This design was run with modified .lib files in place of the original ASAP7 PDK's. Gate delays, capacitances and power were changed (see the excerpt below), so these are not the results of the original ASAP7. The PDK's .lef, .gds and wire RC files are unchanged.

### config.mk
export PLATFORM = asap7
export DESIGN_NAME = ray_inv_dir
export DESIGN_NICKNAME = d
export VERILOG_FILES = /design/src/rtl/ray_inv_dir.sv
export SDC_FILE = /design/constraint.sdc
export NUM_CORES = 1
export LEC_CHECK = 0
export ABC_AREA = 1
export BUFFER_PORTS_ARGS = -buffer_cell BUFx3_ASAP7_75t_R
export CORE_UTILIZATION = 61
export CORNER = TC
export CTS_CLUSTER_SIZE = 24
export DETAILED_ROUTE_END_ITERATION = 7
export HOLD_SLACK_MARGIN = 5.0
export PLACE_DENSITY = 0.94
export SKIP_LAST_GASP = 1
export SLEW_MARGIN = 20
export SYNTH_ARGS = -nofsm -noshare
export SYNTH_HDL_FRONTEND = slang
export SYNTH_SLANG_ARGS = --single-unit
export TC_NLDM_LIB_FILES = /design/modified/asap7sc7p5t_AO_RVT_TT_nldm_211120.lib /design/modified/asap7sc7p5t_INVBUF_RVT_TT_nldm_220122.lib /design/modified/asap7sc7p5t_OA_RVT_TT_nldm_211120.lib /design/modified/asap7sc7p5t_SIMPLE_RVT_TT_nldm_211120.lib /design/modified/asap7sc7p5t_SEQ_RVT_TT_nldm_220123.lib
### constraint.sdc
# times in ps, capacitances in fF
create_clock -name clk -period 520 [get_ports clk]
set_input_delay 26 -clock clk [delete_from_list [all_inputs] [get_ports clk]]
set_output_delay 26 -clock clk [all_outputs]
set_load 5 [all_outputs]
### src/rtl/ray_inv_dir.sv
// Per-axis reciprocal of a ray direction (Q16.16 in, Q18.18 out).
// Three restoring dividers run in parallel, one quotient bit per cycle.
package ray_inv_dir_pkg;
    typedef logic [2:0][31:0] vec3_t;
    typedef logic [2:0][35:0] vec3_18_18_t;
endpackage

module ray_inv_dir
    import ray_inv_dir_pkg::*;
(
    input  logic        clk,
    input  logic        rst_n,
    input  logic        in_valid,
    output logic        in_ready,
    input  vec3_t       ray_orig_in,
    input  vec3_t       ray_dir,
    output logic        out_valid,
    input  logic        out_ready,
    output vec3_t       ray_orig,
    output vec3_18_18_t inv_ray_dir,
    output logic [2:0]  div_by_zero
);

    typedef enum logic [1:0] {
        IDLE = 2'd0,
        DIV  = 2'd1,
        DONE = 2'd2
    } state_t;

    state_t state, state_nxt;

    logic [5:0]             cnt;
    logic [2:0][31:0]       mag;
    logic [2:0]             neg;
    logic [2:0][31:0]       rem;
    logic [2:0][34:0]       quo;
    logic [2:0][32:0]       rs;
    logic [2:0][32:0]       diff;
    logic [2:0][31:0]       rem_nxt;
    logic [2:0][34:0]       quo_nxt;
    logic [2:0][35:0]       res;
    logic                   accept;
    logic                   last;

    always_ff @(posedge clk or negedge rst_n) begin
        if (!rst_n) state <= IDLE;
        else        state <= state_nxt;
    end

    always_comb begin
        state_nxt = state;
        in_ready  = 1'b0;
        out_valid = 1'b0;
        unique case (state)
            IDLE: begin
                in_ready = rst_n;
                if (in_valid) state_nxt = DIV;
            end
            DIV: begin
                if (cnt == 6'd34) state_nxt = DONE;
            end
            DONE: begin
                out_valid = 1'b1;
                if (out_ready) state_nxt = IDLE;
            end
            default: state_nxt = IDLE;
        endcase
    end

    assign accept = (state == IDLE) && in_valid;
    assign last   = (state == DIV) && (cnt == 6'd34);

    // The 2^34 dividend has a single set bit, consumed on the first step.
    always_comb begin
        for (int i = 0; i < 3; i++) begin
            rs[i]   = {rem[i], cnt == 6'd0};
            diff[i] = rs[i] - {1'b0, mag[i]};
            if (rs[i] >= {1'b0, mag[i]}) begin
                rem_nxt[i] = diff[i][31:0];
                quo_nxt[i] = {quo[i][33:0], 1'b1};
            end else begin
                rem_nxt[i] = rs[i][31:0];
                quo_nxt[i] = {quo[i][33:0], 1'b0};
            end
            if (div_by_zero[i])
                res[i] = 36'd0;
            else if (neg[i])
                res[i] = 36'd0 - {1'b0, quo_nxt[i]};
            else
                res[i] = {1'b0, quo_nxt[i]};
        end
    end

    always_ff @(posedge clk or negedge rst_n) begin
        if (!rst_n) begin
            cnt         <= '0;
            mag         <= '0;
            neg         <= '0;
            rem         <= '0;
            quo         <= '0;
            ray_orig    <= '0;
            inv_ray_dir <= '0;
            div_by_zero <= '0;
        end else if (accept) begin
            cnt      <= '0;
            ray_orig <= ray_orig_in;
            rem      <= '0;
            quo      <= '0;
            for (int i = 0; i < 3; i++) begin
                mag[i]         <= ray_dir[i][31] ? (~ray_dir[i] + 32'd1)
                                                 : ray_dir[i];
                neg[i]         <= ray_dir[i][31];
                div_by_zero[i] <= (ray_dir[i] == 32'd0);
            end
        end else if (state == DIV) begin
            cnt <= cnt + 6'd1;
            for (int i = 0; i < 3; i++) begin
                if (!div_by_zero[i]) begin
                    rem[i] <= rem_nxt[i];
                    quo[i] <= quo_nxt[i];
                end
            end
            if (last) inv_ray_dir <= res;
        end
    end

endmodule

### asap7_excerpts/config.mk
# From asap7/config.mk (excerpt)
# A value set with ?= is a default, which the design's own settings replace.
export DONT_USE_CELLS          = *x1p*_ASAP7* *xp*_ASAP7*
export DONT_USE_CELLS          += SDF* ICG*
export PLACE_DENSITY ?= 0.60
export MIN_ROUTING_LAYER       ?= M2
export MIN_CLK_ROUTING_LAYER   ?= M4
export MAX_ROUTING_LAYER       ?= M7
### asap7_excerpts/tech.lef
# From asap7/lef/asap7_tech_1x_201209.lef (excerpt)
LAYER M2
  TYPE ROUTING ;
  DIRECTION HORIZONTAL ;
  WIDTH 0.018 ;
  PITCH 0.045 0.036 ;
END M2
LAYER M3
  TYPE ROUTING ;
  DIRECTION VERTICAL ;
  PITCH 0.036 ;
  WIDTH 0.018 ;
END M3
LAYER M4
  TYPE ROUTING ;
  DIRECTION HORIZONTAL ;
  PITCH 0.048 ;
  WIDTH 0.024 ;
END M4
LAYER M5
  TYPE ROUTING ;
  DIRECTION VERTICAL ;
  PITCH 0.048 ;
  WIDTH 0.024 ;
END M5
LAYER M6
  TYPE ROUTING ;
  DIRECTION HORIZONTAL ;
  PITCH 0.064 ;
  WIDTH 0.032 ;
END M6
LAYER M7
  TYPE ROUTING ;
  DIRECTION VERTICAL ;
  PITCH 0.064 ;
  WIDTH 0.032 ;
  TYPE ROUTING ;
  DIRECTION VERTICAL ;
END M7
# From asap7/lef/asap7sc7p5t_28_R_1x_220121a.lef (excerpt)
SITE asap7sc7p5t
  CLASS CORE ;
  SIZE 0.054 BY 0.270 ;
END asap7sc7p5t
### asap7_excerpts/setRC.tcl
# From asap7/setRC.tcl (excerpt)
# Resistance in kohm and capacitance in fF, per um of wire. Final timing uses extracted values instead.
set_layer_rc -layer M2 -resistance 4.62311E-02 -capacitance 1.84542E-01
set_layer_rc -layer M3 -resistance 3.63251E-02 -capacitance 1.53955E-01
set_layer_rc -layer M4 -resistance 2.03083E-02 -capacitance 1.89434E-01
set_layer_rc -layer M5 -resistance 1.93005E-02 -capacitance 1.71593E-01
set_layer_rc -layer M6 -resistance 1.18619E-02 -capacitance 1.76146E-01
set_layer_rc -layer M7 -resistance 1.25311E-02 -capacitance 1.47030E-01
set_wire_rc -signal -resistance 3.23151E-02 -capacitance 1.73323E-01
set_wire_rc -clock -resistance 5.13971E-02 -capacitance 1.44549E-01
### asap7_excerpts/modified/cells.lib
/* modified .lib (not the original values) */
/* An excerpt, not the whole library; the values are the modified ones that the flow read. Cells:
   for some kinds of gate, the type with the most instances after synthesis of the first run. Some
   cells of the worst setup path after synthesis of the first run are included. Some of that path's
   arcs have their delay table, with only the index points near the path's slews and loads. Of an
   arc's conditions, only those that set its delay on the path are kept. The other tables are
   samples, cut to their first index points. Units and nominal conditions, the same in each file,
   are given once. Other cells, attributes and tables are omitted. */
/* /design/modified/asap7sc7p5t_AO_RVT_TT_nldm_211120.lib (modified) */
library (asap7sc7p5t_AO_RVT_TT_nldm_211120) {
  delay_model : table_lookup;
  capacitive_load_unit (1,ff);
  leakage_power_unit : "1pW";
  time_unit : "1ps";
  voltage_unit : "1V";
  nom_voltage : 0.7;
  lu_table_template (delay_template_7x7_x1) {
    variable_1 : input_net_transition;
    variable_2 : total_output_net_capacitance;
  }
  power_lut_template (power_template_7x7_x1) {
    variable_1 : input_transition_time;
    variable_2 : total_output_net_capacitance;
  }
  cell (AO21x1_ASAP7_75t_R) {
    area : 0.08748;
    leakage_power () {
      value : 72.7998;
    }
    pin (Y) {
      direction : output;
      function : "(A1 * A2) + (B)";
      max_capacitance : 46.08;
      internal_power () {
        related_pin : "B";
        when : "(!A1 * !A2)";
        rise_power (power_template_7x7_x1) {
          index_1 ("5, 10, 20");
          index_2 ("0.72, 1.44, 2.88");
          values ( \
            "0.135436, 0.140869, 0.145316", \
            "0.129862, 0.134988, 0.139599", \
            "0.1244, 0.12872, 0.134539" \
          );
        }
      }
    }
    pin (A1) {
      direction : input;
      capacitance : 0.767314;
    }
    pin (A2) {
      direction : input;
      capacitance : 0.786628;
    }
    pin (B) {
      direction : input;
      capacitance : 0.787617;
    }
  }
  cell (AOI21x1_ASAP7_75t_R) {
    area : 0.11664;
    pin (Y) {
      direction : output;
      function : "(!A1 * !B) + (!A2 * !B)";
      max_capacitance : 23.04;
      timing () {
        related_pin : "A2";
        timing_sense : negative_unate;
        timing_type : combinational;
        cell_fall (delay_template_7x7_x1) {
          index_1 ("10, 20, 40");
          index_2 ("2.88, 5.76, 11.52");
          values ( \
            "11.1594, 17.1558, 29.1115", \
            "12.9216, 18.9365, 30.8986", \
            "15.9379, 22.4368, 34.4138" \
          );
        }
      }
    }
    pin (A1) {
      direction : input;
      capacitance : 1.53528;
    }
    pin (A2) {
      direction : input;
      capacitance : 1.32934;
    }
    pin (B) {
      direction : input;
      capacitance : 1.56543;
    }
  }
}
/* /design/modified/asap7sc7p5t_INVBUF_RVT_TT_nldm_220122.lib (modified) */
library (asap7sc7p5t_INVBUF_RVT_TT_nldm_211120) {
  lu_table_template (delay_template_7x7_x1) {
    variable_1 : input_net_transition;
    variable_2 : total_output_net_capacitance;
  }
  cell (BUFx2_ASAP7_75t_R) {
    area : 0.0729;
    leakage_power () {
      value : 109.141;
    }
    pin (Y) {
      direction : output;
      function : "A";
      max_capacitance : 92.16;
      timing () {
        related_pin : "A";
        timing_sense : positive_unate;
        timing_type : combinational;
        cell_rise (delay_template_7x7_x1) {
          index_1 ("5, 10, 20");
          index_2 ("1.44, 2.88");
          values ( \
            "22.6236, 27.053", \
            "24.9984, 29.3348", \
            "29.3142, 33.6798" \
          );
        }
      }
    }
    pin (A) {
      direction : input;
      capacitance : 0.737305;
    }
  }
  cell (INVx1_ASAP7_75t_R) {
    area : 0.04374;
    leakage_power () {
      value : 56.7863;
    }
    pin (Y) {
      direction : output;
      function : "!A";
      max_capacitance : 46.08;
      timing () {
        related_pin : "A";
        timing_sense : negative_unate;
        timing_type : combinational;
        cell_rise (delay_template_7x7_x1) {
          index_1 ("20, 40, 80");
          index_2 ("2.88, 5.76");
          values ( \
            "28.7839, 44.1422", \
            "38.4011, 54.3482", \
            "52.6874, 73.8747" \
          );
        }
      }
    }
    pin (A) {
      direction : input;
      capacitance : 0.793508;
    }
  }
}
/* /design/modified/asap7sc7p5t_OA_RVT_TT_nldm_211120.lib (modified) */
library (asap7sc7p5t_OA_RVT_TT_nldm_211120) {
  lu_table_template (delay_template_7x7_x1) {
    variable_1 : input_net_transition;
    variable_2 : total_output_net_capacitance;
  }
  cell (OAI21x1_ASAP7_75t_R) {
    area : 0.11664;
    leakage_power () {
      value : 88.2536;
    }
    pin (Y) {
      direction : output;
      function : "(!A1 * !A2) + (!B)";
      max_capacitance : 46.08;
      timing () {
        related_pin : "A2";
        timing_sense : negative_unate;
        timing_type : combinational;
        cell_rise (delay_template_7x7_x1) {
          index_1 ("5, 10, 20");
          index_2 ("0.72, 1.44, 2.88");
          values ( \
            "7.74915, 9.87622, 14.0975", \
            "8.76817, 10.9012, 15.1374", \
            "10.6187, 12.9065, 17.1421" \
          );
        }
      }
    }
    pin (A1) {
      direction : input;
      capacitance : 1.35713;
    }
    pin (A2) {
      direction : input;
      capacitance : 1.16205;
    }
    pin (B) {
      direction : input;
      capacitance : 1.52584;
    }
  }
}
/* /design/modified/asap7sc7p5t_SIMPLE_RVT_TT_nldm_211120.lib (modified) */
library (asap7sc7p5t_SIMPLE_RVT_TT_nldm_211120) {
  lu_table_template (delay_template_7x7_x1) {
    variable_1 : input_net_transition;
    variable_2 : total_output_net_capacitance;
  }
  power_lut_template (power_template_7x7_x1) {
    variable_1 : input_transition_time;
    variable_2 : total_output_net_capacitance;
  }
  cell (AND3x1_ASAP7_75t_R) {
    area : 0.08748;
    leakage_power () {
      value : 67.5092;
    }
    pin (Y) {
      direction : output;
      function : "(A * B * C)";
      max_capacitance : 46.08;
      timing () {
        related_pin : "A";
        timing_sense : positive_unate;
        timing_type : combinational;
        cell_rise (delay_template_7x7_x1) {
          index_1 ("5, 10");
          index_2 ("0.72, 1.44");
          values ( \
            "23.8745, 27.9973", \
            "25.2869, 29.4613" \
          );
        }
      }
    }
    pin (A) {
      direction : input;
      capacitance : 0.719501;
    }
    pin (B) {
      direction : input;
      capacitance : 0.674678;
    }
    pin (C) {
      direction : input;
      capacitance : 0.673794;
    }
  }
  cell (FAx1_ASAP7_75t_R) {
    area : 0.20412;
    leakage_power () {
      value : 227.042;
    }
    pin (CON) {
      direction : output;
      function : "(!A * !B) + (!A * !CI) + (!B * !CI)";
      max_capacitance : 46.08;
      timing () {
        related_pin : "CI";
        timing_sense : negative_unate;
        timing_type : combinational;
        when : "(A * !B)";
        cell_fall (delay_template_7x7_x1) {
          index_1 ("10, 20, 40");
          index_2 ("0.72, 1.44, 2.88");
          values ( \
            "14.5185, 18.4624, 26.187", \
            "17.3745, 21.3432, 29.1549", \
            "22.4863, 27.3046, 35.1107" \
          );
        }
      }
    }
    pin (SN) {
      direction : output;
      function : "(A * B * !CI) + (A * !B * CI) + (!A * B * CI) + (!A * !B * !CI)";
      max_capacitance : 46.08;
    }
    pin (A) {
      direction : input;
      capacitance : 1.90004;
    }
    pin (B) {
      direction : input;
      capacitance : 2.07658;
    }
    pin (CI) {
      direction : input;
      capacitance : 1.55424;
    }
  }
  cell (NAND2x1_ASAP7_75t_R) {
    area : 0.08748;
    leakage_power () {
      value : 54.7413;
    }
    pin (Y) {
      direction : output;
      function : "(!A) + (!B)";
      max_capacitance : 46.08;
    }
    pin (A) {
      direction : input;
      capacitance : 1.00999;
    }
    pin (B) {
      direction : input;
      capacitance : 1.01014;
    }
  }
  cell (NAND3x2_ASAP7_75t_R) {
    area : 0.2916;
    pin (Y) {
      direction : output;
      function : "(!A) + (!B) + (!C)";
      max_capacitance : 92.16;
      timing () {
        related_pin : "C";
        timing_sense : negative_unate;
        timing_type : combinational;
        cell_rise (delay_template_7x7_x1) {
          index_1 ("20, 40, 80, 160");
          index_2 ("2.88, 5.76");
          values ( \
            "20.8179, 26.3574", \
            "27.6574, 33.2264", \
            "37.9559, 45.4328", \
            "52.7314, 63.1818" \
          );
        }
      }
    }
    pin (A) {
      direction : input;
      capacitance : 2.69672;
    }
    pin (B) {
      direction : input;
      capacitance : 2.63606;
    }
    pin (C) {
      direction : input;
      capacitance : 2.43236;
    }
  }
  cell (NOR2x1_ASAP7_75t_R) {
    area : 0.08748;
    leakage_power () {
      value : 45.9552;
    }
    pin (Y) {
      direction : output;
      function : "(!A * !B)";
      max_capacitance : 46.08;
    }
    pin (A) {
      direction : input;
      capacitance : 1.21165;
    }
    pin (B) {
      direction : input;
      capacitance : 1.23079;
    }
  }
  cell (NOR2x2_ASAP7_75t_R) {
    area : 0.1458;
    pin (Y) {
      direction : output;
      function : "(!A * !B)";
      max_capacitance : 92.16;
      timing () {
        related_pin : "B";
        timing_sense : negative_unate;
        timing_type : combinational;
        cell_rise (delay_template_7x7_x1) {
          index_1 ("40, 80");
          index_2 ("2.88, 5.76");
          values ( \
            "20.9056, 28.508", \
            "27.062, 37.4022" \
          );
        }
      }
    }
    pin (A) {
      direction : input;
      capacitance : 2.33626;
    }
    pin (B) {
      direction : input;
      capacitance : 2.4815;
    }
  }
  cell (OR3x1_ASAP7_75t_R) {
    area : 0.08748;
    leakage_power () {
      value : 66.187;
    }
    pin (Y) {
      direction : output;
      function : "(A) + (B) + (C)";
      max_capacitance : 46.08;
      timing () {
        related_pin : "C";
        timing_sense : positive_unate;
        timing_type : combinational;
        cell_rise (delay_template_7x7_x1) {
          index_1 ("40, 80");
          index_2 ("0.72, 1.44, 2.88");
          values ( \
            "32.3937, 36.6982, 44.8039", \
            "40.6616, 45.0223, 52.9805" \
          );
        }
      }
    }
    pin (A) {
      direction : input;
      capacitance : 0.68615;
    }
    pin (B) {
      direction : input;
      capacitance : 0.641552;
    }
    pin (C) {
      direction : input;
      capacitance : 0.641884;
    }
  }
  cell (TIEHIx1_ASAP7_75t_R) {
    area : 0.04374;
    leakage_power () {
      value : 0.771613;
    }
    pin (H) {
      direction : output;
      function : "1";
    }
  }
  cell (XOR2x2_ASAP7_75t_R) {
    area : 0.16038;
    leakage_power () {
      value : 198.615;
    }
    pin (Y) {
      direction : output;
      function : "(A * !B) + (!A * B)";
      max_capacitance : 92.16;
      timing () {
        related_pin : "A";
        timing_sense : negative_unate;
        timing_type : combinational;
        when : "B";
        cell_fall (delay_template_7x7_x1) {
          index_1 ("10, 20, 40");
          index_2 ("1.44, 2.88");
          values ( \
            "21.6244, 23.9684", \
            "23.7877, 26.122", \
            "26.8677, 29.1962" \
          );
        }
      }
      internal_power () {
        related_pin : "B";
        when : "!A";
        rise_power (power_template_7x7_x1) {
          index_1 ("5, 10, 20");
          index_2 ("1.44, 2.88, 5.76");
          values ( \
            "0.23569, 0.243061, 0.252483", \
            "0.232355, 0.240132, 0.249686", \
            "0.229037, 0.235963, 0.24151" \
          );
        }
      }
    }
    pin (A) {
      direction : input;
      capacitance : 1.01292;
    }
    pin (B) {
      direction : input;
      capacitance : 1.06923;
    }
  }
}
/* /design/modified/asap7sc7p5t_SEQ_RVT_TT_nldm_220123.lib (modified) */
library (asap7sc7p5t_SEQ_RVT_TT_nldm_220123) {
  lu_table_template (delay_template_7x7) {
    variable_1 : input_net_transition;
    variable_2 : total_output_net_capacitance;
  }
  power_lut_template (passive_power_template_7x1) {
    variable_1 : input_transition_time;
  }
  cell (DFFASRHQNx1_ASAP7_75t_R) {
    area : 0.37908;
    leakage_power () {
      value : 253.928;
    }
    pin (QN) {
      direction : output;
      function : "IQN";
      max_capacitance : 46.08;
      timing () {
        related_pin : "CLK";
        timing_sense : non_unate;
        timing_type : rising_edge;
        cell_fall (delay_template_7x7) {
          index_1 ("5, 10");
          index_2 ("2.88, 5.76, 11.52");
          values ( \
            "86.0366, 103.226, 130.893", \
            "88.2501, 105.439, 133.112" \
          );
        }
      }
    }
    pin (CLK) {
      direction : input;
      capacitance : 0.486044;
      internal_power () {
        when : "(!D * !RESETN * !SETN * !QN)";
        rise_power (passive_power_template_7x1) {
          index_1 ("5, 10");
          values ( \
            "0.427222, 0.422573" \
          );
        }
      }
    }
    pin (D) {
      direction : input;
      capacitance : 0.589763;
    }
    pin (RESETN) {
      direction : input;
      capacitance : 0.776779;
    }
    pin (SETN) {
      direction : input;
      capacitance : 1.13342;
    }
    ff (IQN,IQNN) {
      clear : "!SETN";
      clocked_on : "CLK";
      next_state : "!D";
      preset : "!RESETN";
    }
  }
}
# results with the modified .lib
# ---- Word-level counts from Yosys, hierarchy flattened
# Cells that the tools add are included.
# Widths: inputs -> output; s select.
dict set report op_classes {
  reduce_logical 13
  addsub 10
  n_eq_ne 9
  n_mux 33
  n_lt_le_gt_ge 3
  n_bitwise 4
}
# op n
set op_table {}
lappend op_table {{$mux 32} 9}
lappend op_table {{$mux 36} 6}
lappend op_table {{$mux 104} 2}
lappend op_table {{$mux 96} 2}
lappend op_table {{$sub 1x35->36 const A} 3}
lappend op_table {{$ge 33x32->1} 3}
lappend op_table {{$add 32x1->32 const B} 3}
lappend op_table {{$logic_not 32->1} 3}
lappend op_table {{$not 32->32} 3}
lappend op_table {{$sub 32x32->32} 3}
lappend op_table {{$mux 35} 2}
lappend op_table {{$mux 34} 1}
lappend op_table {{$mux 6} 2}
lappend op_table {{$ne 2x1->1 const B} 4}
lappend op_table {{$add 6x1->6 const B} 1}
lappend op_table {{$eq 6x6->1 const B} 1}
lappend op_table {{$logic_not 6->1} 1}
lappend op_table {{$mux 2} 3}
lappend op_table {{$pmux 2 s3} 1}
lappend op_table {{$reduce_and 2->1} 3}
lappend op_table {{$reduce_and 3->1} 2}
lappend op_table {{$mux 1} 5}
lappend op_table {{$ne 2x2->1 const B} 2}
lappend op_table {{$eq 2x1->1 const B} 1}
lappend op_table {{other kinds (5)} 6}
dict set report totals {
  wordCells 91
  output_inout_bits 209
  ff_bits 512
  inputBits 196
}

# ---- Logic depth before layout (Yosys ltp)
# Gate-level depths: netlist of the first run.
dict set report depth {
  ltp_word 6
  ltp_mapped 15
  mapped_depth_nobuf 14
}

# ---- Least setup slack after synthesis of the first run
# OpenSTA, ideal clock, no wires.
dict set report synth_path {
  kind {register -> register}
  startpoint {reg cnt[4]}
  endpoint {reg rem[22] in the netlist's numbering}
  setup_slack_ps 63.4
  path_buffers 0
  required_time_ps 485.4
  t_arrival_ps 422.0
  setup_ps 34.6
  path_stages_with_launch 14
  path_cell_list {DFFASRHQNx1 > NAND3x2 > NOR2x2 > NOR2x2 > FAx1 > INVx1 > OR3x1 > AOI21x1 > OAI21x1 > AOI21x1 > NOR2x1 > XOR2x2 > AO21x1 > OAI21x1}
}
dict set report synth_between {
  elab_chain_cells 6
  elab_cells_between_ends 7
  cone_classes {add/sub (1); order compare (1); mux (4); reduce/logical (1)}
}
# item line_no
set synth_lines {}
lappend synth_lines {{start, declared} 32} ;# logic [5:0] cnt;
lappend synth_lines {{start signal, assigned} 116} ;# cnt <= cnt + 6'd1;
lappend synth_lines {{$logic_not 6->1 (*)} 76} ;# rs[i] = {rem[i], cnt == 6'd0};
lappend synth_lines {{$sub 32x32->32 / $ge 33x32->1 (equally long branches)} {77, 78}}
lappend synth_lines {{$mux 32 (*)} 78} ;# if (rs[i] >= {1'b0, mag[i]}) begin
lappend synth_lines {{$mux 32 (*)} 118} ;# if (!div_by_zero[i]) begin
lappend synth_lines {{$mux 96 (*)} 115} ;# end else if (state == DIV) begin
lappend synth_lines {{$mux 96 (*)} 104} ;# end else if (accept) begin
lappend synth_lines {{end signal, assigned by index} 119} ;# rem[i] <= rem_nxt[i];
lappend synth_lines {{end, declared} 35} ;# logic [2:0][31:0] rem;
# Mark *: on every way between the ends. The rest lies on a longest branch, timed or not. The select of a mux whose other input is x is not followed.
# A chain may end at the register's enable or synchronous reset.

# ---- Worst setup path after layout of the first run
dict set report layout_path {
  startpoint {reg cnt[2]}
  endpoint {reg rem[34] in the netlist's numbering}
}
# Same word-level chain as after synthesis.

# ---- Use of the excerpt's cells after synthesis of the first run
# cell_type n area_um2
set synth_cell_usage {}
lappend synth_cell_usage {AO21x1 655 57.299}
lappend synth_cell_usage {INVx1 637 27.862}
lappend synth_cell_usage {DFFASRHQNx1 512 194.089}
lappend synth_cell_usage {NOR2x1 413 36.129}
lappend synth_cell_usage {NAND2x1 263 23.007}
lappend synth_cell_usage {XOR2x2 231 37.048}
lappend synth_cell_usage {OAI21x1 199 23.211}
lappend synth_cell_usage {AND3x1 186 16.271}
lappend synth_cell_usage {BUFx2 136 9.914}
lappend synth_cell_usage {AOI21x1 73 8.515}
lappend synth_cell_usage {OR3x1 24 2.100}
lappend synth_cell_usage {NOR2x2 4 0.583}
lappend synth_cell_usage {NAND3x2 3 0.875}
lappend synth_cell_usage {FAx1 3 0.612}
lappend synth_cell_usage {TIEHIx1 1 0.044}
lappend synth_cell_usage {{types not in the excerpt (32)} 667 84.010}
lappend synth_cell_usage {{all cells} 4007 521.570}

# ---- Worst setup path after synthesis of the first run, arc by arc
# OpenSTA, ideal clock, no wires.
dict set report synth_launch {
  kind {register -> register}
  launch_clk_at_ps 0.0
}
# cell_type arc edges input_transition_ps load_fF cell_delay_ps
set synth_path_arcs {}
lappend synth_path_arcs {DFFASRHQNx1 {CLK to QN} {rise to fall} 0.0 5.96 102.0}
lappend synth_path_arcs {NAND3x2 {C to Y} {fall to rise} 73.8 4.81 41.2}
lappend synth_path_arcs {NOR2x2 {B to Y} {rise to fall} 43.3 10.41 36.3}
lappend synth_path_arcs {NOR2x2 {B to Y} {fall to rise} 46.5 5.30 28.7}
lappend synth_path_arcs {FAx1 {CI to CON} {rise to fall} 36.3 0.79 22.0}
lappend synth_path_arcs {INVx1 {A to Y} {fall to rise} 36.2 3.77 41.4}
lappend synth_path_arcs {OR3x1 {C to Y} {rise to rise} 54.3 2.53 45.8}
lappend synth_path_arcs {AOI21x1 {A1 to Y} {rise to fall} 35.3 2.39 16.0}
lappend synth_path_arcs {OAI21x1 {A2 to Y} {fall to rise} 18.8 2.34 15.3}
lappend synth_path_arcs {AOI21x1 {A2 to Y} {rise to fall} 22.9 3.55 14.8}
lappend synth_path_arcs {NOR2x1 {B to Y} {fall to rise} 20.8 0.92 13.7}
lappend synth_path_arcs {XOR2x2 {A to Y} {rise to fall} 16.3 0.76 21.9}
lappend synth_path_arcs {AO21x1 {A1 to Y} {fall to fall} 7.5 1.53 17.4}
lappend synth_path_arcs {OAI21x1 {B to Y} {fall to rise} 11.2 0.59 5.7}
dict set report synth_capture {
  t_arrival_ps 422.0
  required_time_ps 485.4
  setup_slack_ps 63.4
}

# results with the modified .lib
==> summary.txt, run 1 <==
effective utilization at floorplan - 61.2%
distinct cell type count after synthesis - 47
total M3 wirelength after detailed routing - 8180 um
worst vdd ir - 9.52 mV
pwr dens - 22600 mW/mm^2
floorplan die area - 976 um^2
TritonCTS clock tree - done
Internal Pwr Total - 9.00 mW
shortest clock period the worst path allows after layout - 520 ps
origin of the worst min-delay path - ray_dir[43]
max-slew violation count - 0
CP Launch Type - flip-flop
reg-to-reg startpoint - cnt[2]
Clk pwr share - 6.8%
DR WL/cell - 2.62 um
Yosys warnings - 1
violations in the final reports - setup timing
data arrival time of the critical path - 634 ps
hold-critical path depth - 8
iteration-0 DRC count of the detailed router - 1314
largest net degree at the start of global routing - 108
part of the total power dissipated in combinational logic - 68.0%
antenna diode count - 0
path type of the worst setup path - reg -> reg
number of buffers created by CTS - 25
Net Sw Power - 6.10 mW
sum of routed wire segments on M2 - 4360 um
Net Sw Frac - 40.4%
final HPWL from detailed placement - 8680 um
top-level I/O count - 405
Vias/cell - 7.74
flops & latches, synth - 512
number of post-CTS setup repair buffers - 0
residual DRC count - 0
Max FO, Critical Path - 19
Synth Area per Inst - 0.130 um^2
reg-to-reg critical path endpoint - rem[34]
H-Tree Level Count - 1
critical path required time - 633 ps
Hold WS - 8.72 ps
buffer type at the clock tree root - BUFx8_ASAP7_75t_R
antenna-violating nets left - 0
total wirelength of the detailed-routed design - 16200 um
number of endpoints failing setup at the final stage - 1
die width - 31.2 um
max-cap violation count - 0
maximum clock frequency - 1.92 GHz
number of failing hold endpoints at the final stage - 0
Final #Nets - 6110
Num Clock Sinks - 512
critical path capture point type - flip-flop
Overflow after GRT - 0
Hold EP - mag[44]
proportion of synthesized flip-flops having asynchronous set or reset - 100%
post-synthesis cell type with the largest combined area - DFFASRHQNx1_ASAP7_75t_R
Post-Synthesis Cells - 4007
Die Y-Extent - 31.2 um
Yosys top cell area share - 37.2%
leading register cell type out of synthesis - DFFASRHQNx1_ASAP7_75t_R
R2R depth - 10
sequential share of the synthesized area - 37.2%
Mapped Area - 522 um^2
total routing usage reported by global routing - 18.9%
total placed instance area - 582 um^2
number of buffers on the longest clock path - 3
total iterations of the first detailed-routing run - 4
Skew-Pair Late Insertion Delay - 157 ps
number of global-route vias before repair - 42400
clock tree skew after final layout - 25.0 ps
total vias in the final route - 47900
Detail Route M4 WL - 2740 um
clock edge transition at the registers on the reported setup and hold paths - 27 ps
status - complete, but fails checks
setup ws final - -0.127 ps
Hold/Removal Path Class - in -> reg
ratio of final minimum period to clock period - 100%
design area - 669 um^2
FP Rows - 108
final estimated routing congestion in global placement - 0.620
number of buffers added on ports - 404
transition time of the tightest slew-check pin - 240 ps
internal reg-to-reg setup slack - -0.1 ps
cell types occupying the most area after synthesis - DFFASRHQNx1_ASAP7_75t_R (37%), AO21x1_ASAP7_75t_R (11%), XOR2x2_ASAP7_75t_R (7.1%), NOR2x1_ASAP7_75t_R (6.9%), INVx1_ASAP7_75t_R (5.3%)
layout cell share with drive strength beyond 1 - 36.6%
Std-Cell Core Area - 852 um^2
slew margin rel. - 24.9%
setup repair after global routing missed its margin - yes
Layout Area Growth over Synthesis - 28.3%
first-pass GRT wire length - 23600 um
Leakage - 368 nW
share of power burned in registers - 25.2%
[metal layers]
layer  vias to the layer above  track usage [%]  part of all wire (%)
M1                       16300                -                     -
M4                         823             5.81                    17
M6                           8           0.0128                  0.12
M5                          20             5.45                   5.5
M7                           -            0.263                  0.14
M2                       25000             40.7                    27
M3                        5687             40.5                    50
[how the worst max path moves through the flow]
stage	start	to	cells after the start
final	cnt[2]	rem[34]	10
after global routing	cnt[2]	rem[40]	10
after CTS	cnt[2]	rem[41]	10
after detailed placement	cnt[2]	rem[17]	12
after global placement	cnt[2]	rem[17]	12
after floorplan	cnt[4]	rem[22]	13
[power by group through the flow]
stage                     Sequential (mW)  Combinational (mW)  Clock, mW
after detailed placement             3.80                9.29          0
after floorplan                      3.73                8.18          0
after CTS                            3.75                9.93       1.02
after global routing                 3.82                10.5       1.06
final                                3.80                10.3       1.03
after global placement               3.79                9.20          0
[cell usage in the layout (no fill, tap or decap), types with 24 or more instances in the layout]
cell	count
AOI21x1_ASAP7_75t_R	73
TIEHIx1_ASAP7_75t_R	512
AO22x1_ASAP7_75t_R	24
XOR2x2_ASAP7_75t_R	231
OAI21x1_ASAP7_75t_R	199
AND4x1_ASAP7_75t_R	39
BUFx3_ASAP7_75t_R	448
OAI22x1_ASAP7_75t_R	64
NAND2x1_ASAP7_75t_R	263
AND3x1_ASAP7_75t_R	186
NOR2x1_ASAP7_75t_R	413
DFFASRHQNx1_ASAP7_75t_R	512
AND2x2_ASAP7_75t_R	131
INVx1_ASAP7_75t_R	629
BUFx2_ASAP7_75t_R	1056
OA21x2_ASAP7_75t_R	53
XNOR2x2_ASAP7_75t_R	118
NAND3x1_ASAP7_75t_R	44
AO32x1_ASAP7_75t_R	56
AO21x1_ASAP7_75t_R	655
OR3x1_ASAP7_75t_R	24
[kinds of logic (layout without fill, tap and decap cells)]
logic type               Yosys count  count (layout)  share of synthesized area, %
AO/OA/AOI/OAI                   1163            1163                          23.1
AND/OR/NAND/NOR                 1169            1169                          20.9
XOR/XNOR                         351             351                          10.8
adder cells (fa/ha/maj)            4               4                         0.143
flip-flops                       512             512                          37.2
buffers and inverters            807            2206                          7.88
other                              1             512                       0.00839
[metrics by stage]
step	TNS (ps)	power [mW]	cells	worst slack, ps	utilization [%]
global route	-31.6	15.4	6188	-6.21	78.5
CTS	0	14.7	6159	12.0	78.1
global placement	0	13.0	5099	29.9	68.4
finish	-0.127	15.1	6188	-0.127	78.5
detailed placement	0	13.1	5099	24.3	68.4
floorplan	0	11.9	4518	63.4	-
[area by class of cell]
type / instances / area [um^2]
Tap cell: 271 / 7.90
Clock inverter: 2 / 0.131
Fill cell: 3150 / 183
Tie cell: 512 / 22.4
Sequential cell: 512 / 194
Timing Repair Buffer: 1526 / 121
Clock buffer: 31 / 8.11
Multi-Input combinational cell: 2687 / 286
Inverter: 647 / 28.7
[worst max-delay path, stage by stage, from the launching register on]
cell and delay (ps):
DFFASRHQNx1_ASAP7_75t_R 112, NAND3x2_ASAP7_75t_R 37, NOR2x2_ASAP7_75t_R 42, NAND2x1_ASAP7_75t_R 32
AOI211x1_ASAP7_75t_R 23, AOI21x1_ASAP7_75t_R 17, NAND2x2_ASAP7_75t_R 21, NOR2x2_ASAP7_75t_R 54
INVx4_ASAP7_75t_R 65, AND2x2_ASAP7_75t_R 48, OAI22x1_ASAP7_75t_R 11
[synthesized netlist by cell type (2+ instances only)]
master                   count
AND2x2_ASAP7_75t_R         131
AO32x1_ASAP7_75t_R          56
BUFx4f_ASAP7_75t_R           7
OAI21x1_ASAP7_75t_R        199
NAND2x1_ASAP7_75t_R        263
AOI21x1_ASAP7_75t_R         73
NOR3x1_ASAP7_75t_R          11
NAND2x2_ASAP7_75t_R          8
INVx2_ASAP7_75t_R            7
OR5x1_ASAP7_75t_R            5
OR2x2_ASAP7_75t_R           15
INVx3_ASAP7_75t_R            2
XOR2x2_ASAP7_75t_R         231
OR4x1_ASAP7_75t_R           10
AND2x4_ASAP7_75t_R           5
OA211x2_ASAP7_75t_R          5
BUFx2_ASAP7_75t_R          136
NOR2x2_ASAP7_75t_R           4
NAND3x1_ASAP7_75t_R         44
DFFASRHQNx1_ASAP7_75t_R    512
OR3x1_ASAP7_75t_R           24
AO31x2_ASAP7_75t_R           7
NAND3x2_ASAP7_75t_R          3
AO21x1_ASAP7_75t_R         655
BUFx6f_ASAP7_75t_R           3
AO22x1_ASAP7_75t_R          24
INVx1_ASAP7_75t_R          637
FAx1_ASAP7_75t_R             3
AND3x1_ASAP7_75t_R         186
NOR2x1_ASAP7_75t_R         413
BUFx3_ASAP7_75t_R           13
OA21x2_ASAP7_75t_R          53
AOI221x1_ASAP7_75t_R         6
AND5x1_ASAP7_75t_R           8
AOI211x1_ASAP7_75t_R        11
XNOR2x2_ASAP7_75t_R        118
AND4x1_ASAP7_75t_R          39
XOR2x1_ASAP7_75t_R           2
AO221x1_ASAP7_75t_R          3
OA22x2_ASAP7_75t_R           5
OAI22x1_ASAP7_75t_R         64
[flip-flops by register name, summed over array words and instances, names as in the netlist]
signal and flops:
ray_orig 96, rem 96, mag 96, div_by_zero 3
quo 102, cnt 6, inv_ray_dir 108, state 2
neg 3
[timing repair]
| item | CTS | global route |
|---|---|---|
| hold buffers | 1027 | 26 |
| endpoints found under the setup margin | 0 | 10 |
| endpoints found under the hold margin | 485 | 25 |
Power figures use the tool's default switching activity.
==> run 2: changes to the inputs <==
CORE_UTILIZATION = 25   (was 61)
PLACE_DENSITY = 0.53   (was 0.94)
# results with the modified .lib
==> run 2 against run 1 <==
Compared with the run above:
- clock skew down 7.9 ps
- global-route usage is 11 points lower
- utilization fell by 45 points
- worst hold slack gained 8.4 ps
- sequential cell count unchanged
- count of clock-buffer cells in the layout increased by 10
- sequential share of layout area shrank 0.64 points
- register-to-register slack lost 9.7 ps
- power grew 2.7%
- non-clock buffer count is 29 higher
- wire length decreased by 7.0%
- combinational power barely moved
- the run still ends with setup timing unresolved
==> summary.txt, run 2 (same netlist as run 1, synthesis figures left out) <==
Leakage - 383 nW
number of failing hold endpoints at the final stage - 0
Hold/Removal Path Class - in -> async
Layout Area Growth over Synthesis - 31.2%
setup repair after global routing missed its margin - yes
Num Clock Sinks - 512
largest net degree at the start of global routing - 129
worst vdd ir - 6.98 mV
total wirelength of the detailed-routed design - 15100 um
number of buffers created by CTS - 28
maximum clock frequency - 1.89 GHz
total routing usage reported by global routing - 7.77%
iteration-0 DRC count of the detailed router - 798
design area - 684 um^2
shortest clock period the worst path allows after layout - 530 ps
total iterations of the first detailed-routing run - 4
most flop-heavy register - inv_ray_dir
reg-to-reg startpoint - state[1]
status - complete, but fails checks
first-pass GRT wire length - 22600 um
Skew-Pair Late Insertion Delay - 140 ps
TritonCTS clock tree - done
antenna-violating nets left - 0
reg-to-reg critical path endpoint - ray_orig[94]
final HPWL from detailed placement - 10800 um
number of buffers added on ports - 404
Final #Nets - 6142
layout cell share with drive strength beyond 1 - 37.1%
total placed instance area - 591 um^2
data arrival time of the critical path - 656 ps
top-level I/O count - 405
number of buffers on the longest clock path - 3
number of endpoints failing setup at the final stage - 7
FP Rows - 168
Hold WS - 17.1 ps
die width - 47.7 um
clock edge transition at the registers on the reported setup and hold paths - 24 ps
DR WL/cell - 2.36 um
most common cell after layout, fill and taps aside - BUFx2_ASAP7_75t_R
critical path capture point type - flip-flop
Die Y-Extent - 47.7 um
buffer type at the clock tree root - BUFx16f_ASAP7_75t_R
effective utilization at floorplan - 25.2%
floorplan die area - 0.00227 mm^2
Overflow after GRT - 0
Max FO, Critical Path - 95
violations in the final reports - setup timing
setup ws final - -9.84 ps
highest-count cells in the layout ignoring fill and taps - BUFx2_ASAP7_75t_R (1055), AO21x1_ASAP7_75t_R (655), INVx1_ASAP7_75t_R (629)
number of flip-flops under the largest register name - 108
largest registers - inv_ray_dir (108), quo (102)
pwr dens - 22700 mW/mm^2
ratio of final minimum period to clock period - 102%
clock tree skew after final layout - 17.2 ps
number of global-route vias before repair - 39600
Std-Cell Core Area - 0.00207 mm^2
H-Tree Level Count - 1
final estimated routing congestion in global placement - 0.572
critical path required time - 646 ps
transition time of the tightest slew-check pin - 288 ps
slew margin rel. - 10.0%
internal reg-to-reg setup slack - -10 ps
Vias/cell - 6.76
CP Launch Type - flip-flop
layout filler cell count - 9523
path type of the worst setup path - reg -> reg
residual DRC count - 0
R2R depth - 6
max-slew violation count - 0
total vias in the final route - 43200
max-cap violation count - 0
antenna diode count - 0
==> run 2: repair_timing <==
action | in CTS | in global routing
setup buffers | 1 | 0
setup endpoints to repair | 1 | 9
hold endpoints to repair | 664 | 3
hold buffers | 1050 | 1
==> run 2: worst max path at each step <==
| stage | startpoint | depth (start not counted) | end | slack [ps] |
|---|---|---|---|---|
| global placement | cnt[4] | 12 | rem[17] | 2 |
| detailed placement | cnt[4] | 12 | rem[17] | 4 |
| finish | state[1] | 6 | ray_orig[94] | -10 |
| floorplan | cnt[4] | 13 | rem[22] | 63 |
| global route | rem[40] | 13 | rem[62] | -2 |
| CTS | rem[40] | 12 | rem[58] | 12 |
==> run 2: layer usage <==
metal	global-route usage (%)	routed length, um	vias to the layer above
M6	0	0	0
M5	1.30	364	0
M1	-	-	16400
M2	19.0	6130	24300
M7	0	0	-
M3	15.6	7170	2231
M4	1.97	1400	244
==> run 2: critical path: stages, from the launching register on <==
cell	delay (ps)
DFFASRHQNx1_ASAP7_75t_R	126
AND3x1_ASAP7_75t_R	85
BUFx6f_ASAP7_75t_R	53
BUFx24_ASAP7_75t_R	55
NOR2x1_ASAP7_75t_R	45
AO21x1_ASAP7_75t_R	24
BUFx2_ASAP7_75t_R	27
==> run 2: area by class of cell <==
class / instances / area [um^2] / share of cell area, %
multi-input combinational: 2687 / 286 / 41.9
clock buffer: 41 / 13.9 / 2.03
tie: 512 / 22.4 / 3.27
sequential: 512 / 194 / 28.4
timing repair buffer: 1555 / 125 / 18.3
tap: 421 / 12.3 / 1.79
inverter: 647 / 28.7 / 4.20
clock inverter: 10 / 1.50 / 0.220
==> run 2: per-stage QoR <==
stage | setup WS (ps) | total power [mW] | TNS, ps | instances | utilization (%)
6_report | -9.84 | 15.5 | -24.8 | 6385 | 33.1
5_1_grt | -1.51 | 16.0 | -1.51 | 6385 | 33.1
4_1_cts | 12.0 | 15.5 | 0 | 6380 | 33.0
3_5_place_dp | 4.36 | 13.4 | 0 | 5278 | 28.5
3_3_place_gp | 2.25 | 13.3 | 0 | 5278 | 28.5
2_1_floorplan | 63.4 | 11.9 | 0 | 4518 | -
==> run 2: where the power goes <==
part           switching [mW]  total [mW]  internal (mW)
clock                   0.488        1.59           1.10
sequential              0.705        3.77           3.07
combinational            4.74        10.1           5.39
total                    5.94        15.5           9.56
